## src/rtl/merge32_stream_out_pkg.sv

```systemverilog
// Shared types for the merge32 output streamer.
// Holds the FSM state encoding and default geometry of the merge network.
package merge32_stream_out_pkg;

  // Default geometry: 2n = 32 keys of 3 bits each.
  localparam int unsigned WIDTH_DEF = 3;
  localparam int unsigned N_DEF     = 16;
  localparam int unsigned IDXW_DEF  = 5;

  typedef enum logic [1:0] {
    ST_IDLE   = 2'd0,
    ST_STREAM = 2'd1,
    ST_DONE   = 2'd2
  } state_e;

endpackage

```

## src/rtl/merge_snapshot_mux.sv

```systemverilog
// Snapshot register for one merged frame plus the element read mux.
// Ports:
//   clk, rst_n  - clock, asynchronous active-low reset (clears the snapshot)
//   cap_en      - capture c_in into the snapshot this cycle
//   c_in        - merged frame, element i at [(i+1)*WIDTH-1 : i*WIDTH]
//   rd_idx      - element position to read
//   rd_data_c   - combinational read of snapshot[rd_idx]
module merge_snapshot_mux #(
  parameter int unsigned WIDTH = 3,
  parameter int unsigned N2    = 32,
  parameter int unsigned IDXW  = 5
) (
  input  logic                  clk,
  input  logic                  rst_n,
  input  logic                  cap_en,
  input  logic [N2*WIDTH-1:0]   c_in,
  input  logic [IDXW-1:0]       rd_idx,
  output logic [WIDTH-1:0]      rd_data_c
);

  logic [WIDTH-1:0] snap [N2];

  // Frame capture register.
  always_ff @(posedge clk or negedge rst_n) begin
    if (!rst_n) begin
      for (int i = 0; i < int'(N2); i++) snap[i] <= '0;
    end else if (cap_en) begin
      for (int i = 0; i < int'(N2); i++) snap[i] <= c_in[i*WIDTH +: WIDTH];
    end
  end

  assign rd_data_c = snap[rd_idx];

endmodule

```

## src/rtl/merge32_stream_out.sv

```systemverilog
// Streams the first K elements of a snapshotted 2n-element merge result over
// valid/ready, ascending or descending, and flags non-monotonic output.
// Ports:
//   clk, rst    - clock, asynchronous active-low reset
//   start       - one-cycle pulse, c_in holds a merged frame
//   c_in        - merged frame, element 0 smallest
//   out_data    - current element          out_index - its snapshot position
//   out_valid   - output element valid     out_ready - sink accepts element
//   out_last    - current element is the K-th of the frame
//   busy        - frame in progress        done      - pulse after last accept
//   overrun     - sticky, start seen while streaming (cleared by reset only)
//   sort_err    - sticky per frame, monotonic check failed
module merge32_stream_out
  import merge32_stream_out_pkg::*;
#(
  parameter int unsigned WIDTH = WIDTH_DEF,
  parameter int unsigned N     = N_DEF,
  parameter int unsigned K     = 2 * N_DEF,
  parameter int unsigned DESC  = 0,
  parameter int unsigned IDXW  = IDXW_DEF
) (
  input  logic                   clk,
  input  logic                   rst,
  input  logic                   start,
  input  logic [2*N*WIDTH-1:0]   c_in,
  output logic [WIDTH-1:0]       out_data,
  output logic [IDXW-1:0]        out_index,
  output logic                   out_valid,
  input  logic                   out_ready,
  output logic                   out_last,
  output logic                   busy,
  output logic                   done,
  output logic                   overrun,
  output logic                   sort_err
);

  localparam int unsigned N2        = 2 * N;
  localparam int unsigned CW        = IDXW + 1;
  localparam int unsigned FIRST_IDX = (DESC != 0) ? N2 - 1 : 0;
  localparam int unsigned FIRST_LSB = FIRST_IDX * WIDTH;
  localparam logic [IDXW-1:0] FIRST_POS = IDXW'(FIRST_IDX);
  localparam logic [CW-1:0]   LAST_CNT  = CW'(K - 1);

  state_e           state, state_d;
  logic [CW-1:0]    count, count_d;
  logic [WIDTH-1:0] prev, prev_d;
  logic [WIDTH-1:0] out_data_d;
  logic [IDXW-1:0]  out_index_d;
  logic             out_valid_d, out_last_d, busy_d, done_d, overrun_d, sort_err_d;

  logic             cap_en;
  logic             accept;
  logic             order_bad;
  logic [IDXW-1:0]  next_pos;
  logic [WIDTH-1:0] next_data_c;
  logic [WIDTH-1:0] first_data;

  assign cap_en   = start && (state != ST_STREAM);
  assign accept   = out_valid && out_ready;
  // Position of the element after the one currently presented.
  assign next_pos = (DESC != 0) ? IDXW'(N2 - 2) - count[IDXW-1:0]
                                : count[IDXW-1:0] + IDXW'(1);
  // The first element comes straight from c_in since the snapshot loads in parallel.
  assign first_data = c_in[FIRST_LSB +: WIDTH];
  // First element of a frame has no predecessor to compare against.
  assign order_bad = (count != '0) &&
                     ((DESC != 0) ? (out_data > prev) : (out_data < prev));

  merge_snapshot_mux #(
    .WIDTH (WIDTH),
    .N2    (N2),
    .IDXW  (IDXW)
  ) u_snap (
    .clk       (clk),
    .rst_n     (rst),
    .cap_en    (cap_en),
    .c_in      (c_in),
    .rd_idx    (next_pos),
    .rd_data_c (next_data_c)
  );

  // Next-state and registered-output logic.
  always_comb begin
    state_d     = state;
    count_d     = count;
    prev_d      = prev;
    out_data_d  = out_data;
    out_index_d = out_index;
    out_valid_d = out_valid;
    out_last_d  = out_last;
    busy_d      = busy;
    done_d      = 1'b0;
    overrun_d   = overrun;
    sort_err_d  = sort_err;

    unique case (state)
      ST_STREAM: begin
        if (start) overrun_d = 1'b1;
        if (accept) begin
          prev_d = out_data;
          if (order_bad) sort_err_d = 1'b1;
          if (out_last) begin
            state_d     = ST_DONE;
            out_valid_d = 1'b0;
            out_last_d  = 1'b0;
            busy_d      = 1'b0;
            done_d      = 1'b1;
          end else begin
            count_d     = count + CW'(1);
            out_index_d = next_pos;
            out_data_d  = next_data_c;
            out_last_d  = ((count + CW'(1)) == LAST_CNT);
          end
        end
      end
      default: begin
        // IDLE and DONE both accept a new frame.
        state_d     = ST_IDLE;
        out_valid_d = 1'b0;
        out_last_d  = 1'b0;
        busy_d      = 1'b0;
        if (start) begin
          state_d     = ST_STREAM;
          count_d     = '0;
          sort_err_d  = 1'b0;
          out_valid_d = 1'b1;
          busy_d      = 1'b1;
          out_index_d = FIRST_POS;
          out_data_d  = first_data;
          out_last_d  = (LAST_CNT == '0);
        end
      end
    endcase
  end

  // State and output registers.
  always_ff @(posedge clk or negedge rst) begin
    if (!rst) begin
      state     <= ST_IDLE;
      count     <= '0;
      prev      <= '0;
      out_data  <= '0;
      out_index <= '0;
      out_valid <= 1'b0;
      out_last  <= 1'b0;
      busy      <= 1'b0;
      done      <= 1'b0;
      overrun   <= 1'b0;
      sort_err  <= 1'b0;
    end else begin
      state     <= state_d;
      count     <= count_d;
      prev      <= prev_d;
      out_data  <= out_data_d;
      out_index <= out_index_d;
      out_valid <= out_valid_d;
      out_last  <= out_last_d;
      busy      <= busy_d;
      done      <= done_d;
      overrun   <= overrun_d;
      sort_err  <= sort_err_d;
    end
  end

endmodule

```

## config.mk

```make
export PLATFORM = asap7
export DESIGN_NAME = merge32_stream_out
export DESIGN_NICKNAME = d
export VERILOG_FILES = /design/src/rtl/merge32_stream_out_pkg.sv /design/src/rtl/merge_snapshot_mux.sv /design/src/rtl/merge32_stream_out.sv
export SDC_FILE = /design/constraint.sdc
export NUM_CORES = 1
export LEC_CHECK = 0
export BUFFER_PORTS_ARGS = -buffer_cell BUFx4_ASAP7_75t_R
export CORE_MARGIN = 1
export CORE_UTILIZATION = 62
export CORNER = WC
export DETAILED_ROUTE_END_ITERATION = 6
export PLACE_DENSITY = 0.93
export SYNTH_ARGS = -nofsm -noshare
export SYNTH_HDL_FRONTEND = slang
export SYNTH_SLANG_ARGS = --single-unit
```

## constraint.sdc

```tcl
# times in ps, capacitances in fF
create_clock -name clk -period 600 [get_ports clk]
set_input_delay 120 -clock clk [delete_from_list [all_inputs] [get_ports clk]]
set_output_delay 120 -clock clk [all_outputs]
set_load 1 [all_outputs]
```

Word-level counts from Yosys, hierarchy flattened
Index checks and enable logic that the tools add are counted.
{ "op_classes": {"n_addsub": 2, "n_lt_le_gt_ge": 2, "n_eq_ne": 7, "mux": 33, "bitwise": 1, "reduce_logical": 10} }
{ "op_table": {"columns": ["op", "n"], "rows": [
  ["6-bit 2-to-1 mux", 4],
  ["5-bit 2-to-1 mux", 4],
  ["3-bit 2-to-1 mux", 6],
  ["3-bit binary-select mux with 5-bit select", 1],
  ["1-bit 2-to-1 mux", 15],
  ["2-bit != test (second input constant)", 4],
  ["6-bit by 1-bit adder with 6-bit output (second input constant)", 1],
  ["6-bit by 5-bit == test with 1-bit output (second input constant)", 1],
  ["6-bit >= comparator (second input constant)", 1],
  ["2-bit 2-to-1 mux", 3],
  ["5-bit NOT with 6-bit output", 1],
  ["2-bit AND reduction", 3],
  ["3-bit AND reduction", 2],
  ["6-bit nonzero test", 1],
  ["5-bit by 1-bit adder with 5-bit output (second input constant)", 1],
  ["1-bit logical AND", 3],
  ["3-bit less-than comparator", 1],
  ["2-bit by 1-bit == test with 1-bit output (second input constant)", 1],
  ["2-bit by 1-bit != test with 1-bit output (second input constant)", 1],
  ["2-bit nonzero test", 1]
]} }
{ "totals": {"reg_bits": 120, "inputBits": 100, "out_inout_bits": 14, "elab_cells": 97} }

Logic depth before layout (Yosys ltp)
Gate-level depths: netlist of the first run.
{ "depth": {"depth_word": 8, "mapped_depth": 9, "depth_no_buf": 6} }

By module
From an unflattened synthesis of the first run, not the netlist that was laid out.
{ "unflattened": {"cells_unflattened": 613, "hier_area_um2": 87.130} }
{ "modules_own_cells": {"columns": ["mod", "n_inst", "cells_per_inst", "area_each_um2", "seq_area_each_um2"], "rows": [
  ["merge_snapshot_mux", 1, 503, 71.661, 36.392],
  ["merge32_stream_out", 1, 110, 15.469, 6.823]
]} }

Worst setup path before layout of the first run
OpenSTA, ideal clock, no wires.
{ "synth_path": {"path_type": "register -> register", "startpoint": "reg out_index[1] (netlist name)", "endpoint": "reg out_data[0]", "setup_time_ps": 33.9, "arrival_ps": 364.9, "slack_ps": 201.2, "path_stages_with_launch": 8, "n_path_buf": 1, "period_less_slack_ps": 398.8, "cell_sequence": "DFFASRHQNx1 BUFx6f OR3x1 XNOR2x1 OR2x2 AO21x1 AND5x1 AO21x2"} }
{ "synth_rtl": {"columns": ["element", "line_no", "rtl"], "rows": [
  ["end signal, assigned", "merge32_stream_out.sv:154", "out_data <= out_data_d;"],
  ["end, declared", "merge32_stream_out.sv:26", "output logic [WIDTH-1:0] out_data,"]
]} }

Final worst setup path of the first run
{ "layout_path": {"startpoint": "reg out_index[1]", "endpoint": "out out_index[1]"} }
{ "layout_rtl": {"columns": ["element", "line_no", "rtl"], "rows": [
  ["start, declared", "merge32_stream_out.sv:27", "output logic [IDXW-1:0] out_index,"],
  ["start signal, assigned", "merge32_stream_out.sv:155", "out_index <= out_index_d;"]
]} }
No word-level cell between the ends.

==> results.cfg, run 1 <==
[sta]
rsz0062_at_grt = false
setup_tns_ps = 0
worst_slew_pin_slew_ps = 260
setup_viol = 0
fin_crit_ps = 574
max_freq_mhz = 1740
hold_viol_final = 0
finClkSkew_ps = 7.09
drv_slew = 0
whs_ps = 37.3
relSlewSlack_pct = 18.8
finalCritPeriodShare_pct = 95.7

[power]
ir_drop_uv = 2170
total_power_mw = 0.686
p_int_mw = 0.462
p_clk_share_pct = 28.1
swShare_pct = 32.5
leakagePower_nw = 1100
p_switching_mw = 0.223
p_per_area_nw_per_um2 = 6220
p_comb_share_pct = 35.2
p_seq_share_pct = 36.7

[grt]
grt_usage_pct = 12.2
grt_pass1_vias = 6128
grt_max_degree = 82
grt_first_pass_wirelength_um = 3010
gr-total-overflow = 0

[die]
die_w_um = 14.0
io_pins = 114
rows = 44
initial_core_util_pct = 63.1
dieArea_sq_um = 196
core_sq_um = 142
fp.dieH_um = 14.0

[place]
hpwl_um = 1390
gp_congestion = 0.593
port_buffers = 113
place_area_sq_um = 105

[cts]
clk_path_buf_depth = 2
hold_buffers = 0
cts_resized = 0
clock_sinks = 114
insertion_delay_ps = 123
postCtsSetupBuffers = 0
cts_tree = built
cts_root_buf = BUFx4
htree_levels = 4
path_clk_slew_ps = 22
cts_made_buffers = 17

[run]
cap_violations = 0

[worst_setup_path]
path_cells = BUFx2, INVx1, BUFx4
worst_setup_path_start_kind = flop
cp_max_fo = 32
crit_arrival_ps = 454
crit_path_top_delay_cell = BUFx2
path_class = reg -> out
critPathBufInv = 3
critPathRequiredTime_ps = 480
critPathTopFamily = buffers and inverters
cp-end-kind = output pin
critPathMaxStageDelay_ps = 114

[min_path]
hold_class = in -> async

[detailed_routing]
wl_um = 1890
drtIter0Drc = 248
wl_per_cell_um = 2.01
final_antenna_net_count = 0
via_count = 6602
drt_first_pass_iters = 4
drc_errors = 0
drt-vias-per-instance = 7.02

[logic_synthesis]
synth_flop_cell = DFFASRHQNx1
yosys.area.top_type = DFFASRHQNx1
syn_area_sq_um = 89.4
synthArstFlopShare_pct = 100
synthTopCellsByArea = DFFASRHQNx1, AO21x1, OA211x2, AND2x2, NAND2x1
synth-seq-cells = 114
syn_area_per_cell_sq_um = 0.142
synth_warnings = 1
synthCells = 631
netlist.area_leader.share_pct = 48.3
ys_seq_area_share_pct = 48.3
synth_cell_type_count = 35

[final_layout]
antenna_cells = 0
utilization_pct = 77.8
fin_area_sq_um = 110
nNetsFinal = 940
syn2layout_area_growth_pct = 23.3
drive_gt1_share_pct = 33.8

[status]
status = finished clean
worst paths after layout:
kind / startpoint / slack (ps) / to / cells after the start
max reg2reg: out_index[1] / 104 / out_data[2] / 7
max: out_index[1] / 26 / out_index[1] / 3
max in group asynchronous: rst / 390 / u_snap.snap[28] / 2
min reg2reg: sort_err / 88 / sort_err / 1
min in group clk: c_in[87] / 38 / u_snap.snap[6] / 2
min: rst / 37 / u_snap.snap[55] / 1
placed cells by master (no fill, tap or decap), drive strengths merged, types with 6 or more instances in the layout:
| cell | n |
|---|---|
| AND2 | 52 |
| AO21 | 111 |
| BUF | 147 |
| DFFASRHQN | 114 |
| INV | 76 |
| NAND2 | 51 |
| NOR2 | 51 |
| OA211 | 47 |
| OA31 | 6 |
| OAI21 | 9 |
| OR2 | 8 |
| OR3 | 27 |
| OR4 | 8 |
| TIEHI | 114 |
state kept, by name, indices dropped and copies added (netlist names):
signal	cells
u_snap.snap	96
overrun	1
state	2
out_data	3
prev	3
sort_err	1
out_index	4
count	2
out_last	1
done	1
final cells by class:
cell class	count	area (sq um)
clock inverter	11	0.933
fill	614	31.5
multi-input combinational	402	38.9
inverter	65	2.92
tie	114	4.99
clock buffer	21	4.02
tap	88	2.57
timing repair buffer	126	12.7
sequential	114	43.2
cells in the mapped netlist, types with 2 or more instances:
master	number
DFFASRHQNx1	114
AO21x1	109
INVx1	62
AND2x2	51
NAND2x1	51
NOR2x1	51
OA211x2	47
BUFx2	34
OR3x1	27
OAI21x1	9
BUFx3	8
OR2x2	8
OR4x1	8
OA31x2	6
AND3x1	5
OA21x2	5
AND5x1	4
XNOR2x2	4
AO22x1	3
AOI22x1	3
BUFx6f	3
AO21x2	2
AO32x1	2
BUFx12f	2
BUFx4f	2
INVx3	2
metal layers:
layer	global-route usage [%]	up-vias	routed length (um)
M7	0	-	0
M6	0	0	0
M5	4.97	0	96
M4	3.78	95	246
M3	24.0	567	948
M2	27.4	3531	602
M1	-	2409	-
kinds of logic after synthesis:
| family | share of synthesized area, % |
|---|---|
| AOI/OAI and AO/OA | 21.7 |
| xor gates and xnor gates | 0.913 |
| adders and majority gates | 0.147 |
| buffers and inverters | 8.15 |
| DFF | 48.3 |
| other | 0.0489 |
| and+or+nand+nor | 20.7 |
power groups by stage:
stage	Combinational, mW	Clock, mW	Sequential, mW
final	0.242	0.193	0.252
after detailed placement	0.238	0	0.254
after global placement	0.234	0	0.253
after CTS	0.239	0.193	0.252
after floorplan	0.205	0	0.247
after global routing	0.252	0.200	0.254
worst register-to-register path, stage delays in order (launching register included):
cell,delay [ps]
DFFASRHQNx1,116
BUFx3,107
NAND2x1,51
OA211x2,47
OR3x1,26
AO21x1,28
AND5x1,59
AO21x1,29
stage by stage:
step                      setup WS [ps]  instances
final                              25.7        941
after global routing               6.39        941
after detailed placement            118        909
after floorplan                     201        744
after CTS                          24.5        941
after global placement              125        909
(Power assumes the default switching activity.)
==> run 2, diff against run 1 <==
--- a/config.mk
+++ b/config.mk
@@ -13,4 +13,6 @@
 export PLACE_DENSITY = 0.93
 export SYNTH_ARGS = -nofsm -noshare
 export SYNTH_HDL_FRONTEND = slang
+export SYNTH_HIERARCHICAL = 1
+export SYNTH_MINIMUM_KEEP_SIZE = 0
 export SYNTH_SLANG_ARGS = --single-unit
==> run 2 against run 1 <==
- via count shrank 1.4%
- count of clock-buffer cells in the layout grew 3
- sequential cell count is the same
- core utilization grew 2.9 points
- sequential share of layout area shrank 0.19 points
- synthesized area shrank 2.6%
- synthesized cell count shrank 2.9%
- power grew 16%
- global-route usage is essentially flat
==> results.cfg, run 2 <==
[status]
status = finished clean

[final_layout]
syn2layout_area_growth_pct = 27.2
antenna_cells = 0
largest_reg_flops = 96
instances_no_fill = 944
final_cell_mix = BUFx4, DFFASRHQNx1, TIEHIx1
drive_gt1_share_pct = 30.5
nNetsFinal = 946
top_register = u_snap/snap
fin_area_sq_um = 111
utilization_pct = 80.7
final_common_cell = BUFx4
largestRegisters = u_snap/snap (96), out_index (4)

[die]
fp.dieH_um = 13.9
core_sq_um = 137
io_pins = 114
rows = 43
initial_core_util_pct = 63.5
dieArea_sq_um = 192
die_w_um = 13.9

[worst_setup_path]
ff2ff_setup_slack_ps = 5
worst_r2r_endpoint = out_data[0]
r2r-start = out_index[1]
worst_setup_path_start_kind = flop
crit_arrival_ps = 704
cp_max_fo = 9
critPathRequiredTime_ps = 710
reg2reg_depth = 12
path_class = reg -> reg
cp-end-kind = flop

[logic_synthesis]
synthTopCellsByArea = DFFASRHQNx1, AO21x1, NOR2x1, OA211x2, NAND2x1
syn_area_per_cell_sq_um = 0.142
synth_cell_type_count = 35
synthCells = 613
yosys.area.top_type = DFFASRHQNx1
synth_warnings = 33
netlist.area_leader.share_pct = 49.6
synth-seq-cells = 114
synth.most_common_cell = DFFASRHQNx1
synth_flop_cell = DFFASRHQNx1
synth_common_cells = DFFASRHQNx1, AO21x1, NOR2x1
syn_area_sq_um = 87.1
synthArstFlopShare_pct = 100
ys_seq_area_share_pct = 49.6

[cts]
cts_tree = built
clk_path_buf_depth = 2
clock_sinks = 114
path_clk_slew_ps = 21
hold_buffers = 0
cts_root_buf = BUFx4
htree_levels = 4
cts_made_buffers = 17
insertion_delay_ps = 122

[power]
p_seq_share_pct = 28.9
ir_drop_uv = 3290
p_clk_share_pct = 24.5
swShare_pct = 33.1
p_per_area_nw_per_um2 = 7200
total_power_mw = 0.798
p_comb_share_pct = 46.7
leakagePower_nw = 1050
p_switching_mw = 0.264
p_int_mw = 0.533

[place]
dp.cells = 902
place_area_sq_um = 104
hpwl_um = 1330
pre_cts_slack_ps = -3.75
port_buffers = 113
gp_congestion = 0.602

[detailed_routing]
drt_first_pass_iters = 4
final_antenna_net_count = 0
wl_per_cell_um = 1.99
drc_errors = 0
via_count = 6509
drt-vias-per-instance = 6.90
drtIter0Drc = 255
wl_um = 1880

[min_path]
hp-start = c_in[49]
whs_path_depth = 2
hold_end = u_snap/snap[46]
hold_class = in -> reg

[grt]
gr-total-overflow = 0
grt_first_pass_wirelength_um = 3030
grt_usage_pct = 12.2
grt_max_degree = 80
grt_pass1_vias = 6161

[sta]
finalCritPeriodShare_pct = 99.1
setup_ws_ps = 5.42
finClkSkew_ps = 7.39
setup_viol = 0
max_freq_mhz = 1680
worst_slew_pin_slew_ps = 248
drv_slew = 0
whs_ps = 38.5
relSlewSlack_pct = 22.4
fin_crit_ps = 595
hold_viol_final = 0
rsz0062_at_grt = true
setup_tns_ps = 0

[run]
cap_violations = 0
## run 2: cell families after synthesis
group,Yosys count,share of synthesized area (%)
AO/OA/AOI/OAI,176,20.7
AND/OR/NAND/NOR,201,20.5
flip-flops,114,49.6
other,2,0.100
buffers and inverters,117,8.60
XOR/XNOR,3,0.552
## run 2: per-layer routing
metal / vias to the layer above / wire length (um) / global-route usage, %
M3: 569 / 949 / 24.4
M7: - / 0 / 0
M1: 2381 / - / -
M2: 3470 / 587 / 27.2
M6: 0 / 0 / 0
M4: 89 / 259 / 4.43
M5: 0 / 84 / 4.20
## run 2: area by class of cell
cell class	instances	area [sq um]
flip-flops and latches	114	43.2
multi-input cells	380	36.4
fillers	616	26.5
repair buffers	149	15.5
tie cells	114	4.99
clock buffers	24	4.48
inverters	70	3.16
well taps	86	2.51
clock inverters	7	0.554
## run 2: critical path, cell delays in order, from the launching register on
cell and delay, ps:
DFFASRHQNx1 100, BUFx6f 39, XOR2x2 58, BUFx6f 35, BUFx6f 33, NAND2x1 14
OA211x2 55, OR3x1 44, AO33x2 59, AO221x1 48, AND3x1 26, AO21x1 34
OA21x2 36
## run 2: timing repair
item                       4_1_cts  5_1_grt
pin swaps                        0        4
setup endpoints to repair        3        2
setup buffers                    1        7
gates cloned                     0        3
hold endpoints to repair         0        0
resized for setup                1       10
## run 2: power by group through the flow
stage                     Clock [mW]  Combinational (mW)  Sequential, mW
after detailed placement           0               0.337           0.232
after CTS                      0.195               0.341           0.230
after global routing           0.202               0.388           0.232
after global placement             0               0.332           0.231
after floorplan                    0               0.288           0.227
final                          0.195               0.372           0.230
## run 2: how the worst max path moves through the flow
stage                            start           to  slack (ps)  cells after the start
after global placement    out_index[0]  out_data[1]          12                     11
after global routing      out_index[1]  out_data[1]          -7                     12
after detailed placement  out_index[0]  out_data[0]          -4                     11
final                     out_index[1]  out_data[0]           5                     12
after floorplan           out_index[1]  out_data[0]           3                     12
after CTS                 out_index[1]  out_data[0]           4                     11
==> run 3, diff against run 2 <==
--- a/config.mk
+++ b/config.mk
@@ -5,12 +5,11 @@
 export SDC_FILE = /design/constraint.sdc
 export NUM_CORES = 1
 export LEC_CHECK = 0
-export BUFFER_PORTS_ARGS = -buffer_cell BUFx4_ASAP7_75t_R
-export CORE_MARGIN = 1
 export CORE_UTILIZATION = 62
 export CORNER = WC
 export DETAILED_ROUTE_END_ITERATION = 6
-export PLACE_DENSITY = 0.93
+export DONT_BUFFER_PORTS = 1
+export PLACE_DENSITY = 0.85
 export SYNTH_ARGS = -nofsm -noshare
 export SYNTH_HDL_FRONTEND = slang
 export SYNTH_HIERARCHICAL = 1
==> run 3 against run 2 <==
- power up 0.28%
- combinational power barely moved
- count of clock-buffer cells in the layout rose by 2
- sequential cell count unchanged
- via count rose by 0.29%
- clock skew increased by 0.28 ps
- cell area is 3.2% lower
- critical endpoint unchanged
- highest routed layer unchanged
==> results.cfg, run 3 (same netlist as run 2, synthesis figures left out) <==
[cts]
insertion_delay_ps = 123
htree_levels = 4
cts_made_buffers = 17
clock_sinks = 114
cts_root_buf = BUFx4
clk_path_buf_depth = 2
cts_tree = built
path_clk_slew_ps = 20

[worst_setup_path]
r2r-start = out_index[0]
worst_path_most_repeated_cell = BUFx3
crit_end = out_data[0]
reg2reg_depth = 12
worst_setup_path_start_kind = flop
worst_r2r_endpoint = out_data[0]
critPathBufInv = 4
crit_arrival_ps = 707
critPathRequiredTime_ps = 710
cp-end-kind = flop
cp_max_fo = 4
path_class = reg -> reg
crit_path_top_delay_cell = DFFASRHQNx1
critPathTopFamily = compound AO/OA/AOI/OAI gates
startpoint = out_index[0]
critPathMaxStageDelay_ps = 96
ff2ff_setup_slack_ps = 3
path_cells = BUFx3, BUFx3, OR3x1, BUFx3, XNOR2x2, INVx1, AND2x2, AO33x2, AO221x1, AND3x1, AO21x1, OA21x2
cp_num_cells = 12

[min_path]
hold_class = in -> reg

[final_layout]
drive_gt1_share_pct = 29.6
antenna_cells = 0
top_register = u_snap/snap
nNetsFinal = 937
final_common_cell = BUFx2
largest_reg_flops = 96
syn2layout_area_growth_pct = 23.1
multiInputGateArea_sq_um = 36.6
instances_no_fill = 932
largestRegisters = u_snap/snap (96), out_index (4)
seq_area_sq_um = 43.2
final_cell_mix = BUFx2, DFFASRHQNx1, TIEHIx1
fillCellCount = 556

[die]
fp.dieH_um = 13.9
core_sq_um = 137
initial_core_util_pct = 63.5
rows = 43
die_w_um = 13.9
dieArea_sq_um = 192
io_pins = 114

[grt]
grt_max_degree = 115
grt_usage_pct = 12.1
grt_pass1_vias = 5852
gr-total-overflow = 0
grt_first_pass_wirelength_um = 2920

[sta]
max_freq_mhz = 1680
drv_slew = 0
fin_crit_ps = 597
hold_viol_final = 0
relSlewSlack_pct = 21.3
setup_tns_ps = 0
rsz0062_at_grt = true
setup_viol = 0
worst_slew_pin_slew_ps = 252
finalCritPeriodShare_pct = 99.4
finClkSkew_ps = 7.67

[detailed_routing]
drc_errors = 0
wl_um = 1950
drtIter0Drc = 207
wl_per_cell_um = 2.09
via_count = 6528
drt-vias-per-instance = 7.00
drt_first_pass_iters = 4
final_antenna_net_count = 0

[power]
ir_drop_uv = 3010
leakagePower_nw = 964
p_per_area_nw_per_um2 = 7460

[place]
gp_congestion = 0.568
dp.cells = 791
hpwl_um = 1280
port_buffers = 0

[run]
cap_violations = 0

[status]
status = finished clean
[run 3: cell count changes in the layout (fill, tap and decap cells not counted), sizes merged]
cell  before  now
BUF      173  165
INV       77   72
AND2      10   11
[run 3: cell type report]
cell class	instances	area share, %
timing repair buffer	139	10.9
multi-input combinational	381	34.1
inverter	70	2.96
tie	114	4.65
clock buffer	26	4.59
clock inverter	2	0.163
tap	86	2.34
sequential	114	40.3
[run 3: how the worst min path moves through the flow]
stage          startpoint         endpoint  slack, ps  cells past startpoint
2_1_floorplan    sort_err         sort_err         79                      1
3_3_place_gp     sort_err         sort_err         83                      1
3_5_place_dp     sort_err         sort_err         86                      1
4_1_cts          c_in[58]  u_snap/snap[37]       0.03                      1
5_1_grt             start         state[0]        0.4                      1
6_report            start         state[0]          9                      1
[run 3: metrics by stage]
| stage | instance area, sq um | utilization [%] | power, mW | worst slack [ps] | hold slack, ps |
|---|---|---|---|---|---|
| after floorplan | 92.0 | - | 0.515 | 3.37 | 79.2 |
| after global placement | 92.8 | 67.6 | 0.538 | -12.7 | 83.3 |
| after detailed placement | 92.8 | 67.6 | 0.542 | -30.9 | 85.9 |
| after CTS | 104 | 75.4 | 0.773 | 8.12 | 0.0320 |
| after global routing | 107 | 78.1 | 0.823 | -6.16 | 0.430 |
| final | 107 | 78.1 | 0.800 | 3.39 | 9.12 |
[run 3: repair_timing]
item | 4_1_cts | 5_1_grt
setup endpoints to repair | 3 | 3
hold buffers | 59 | 39
pin swaps | 1 | 12
hold endpoints to repair | 172 | 39
gates cloned | 2 | 2
setup buffers | 9 | 3
[run 3: routing by layer]
layer  global-route usage (%)  vias up  wire (um)
M5                       5.95        0         96
M6                          0        0          0
M2                       25.7     3482        603
M7                          0        -          0
M1                          -     2361          -
M3                       23.4      585        993
M4                       4.76      100        253
[run 3: power by group]
group | total (mW) | internal, mW | switching, mW
clock | 0.201 | 0.132 | 0.0683
combinational | 0.369 | 0.205 | 0.163
sequential | 0.230 | 0.199 | 0.0308
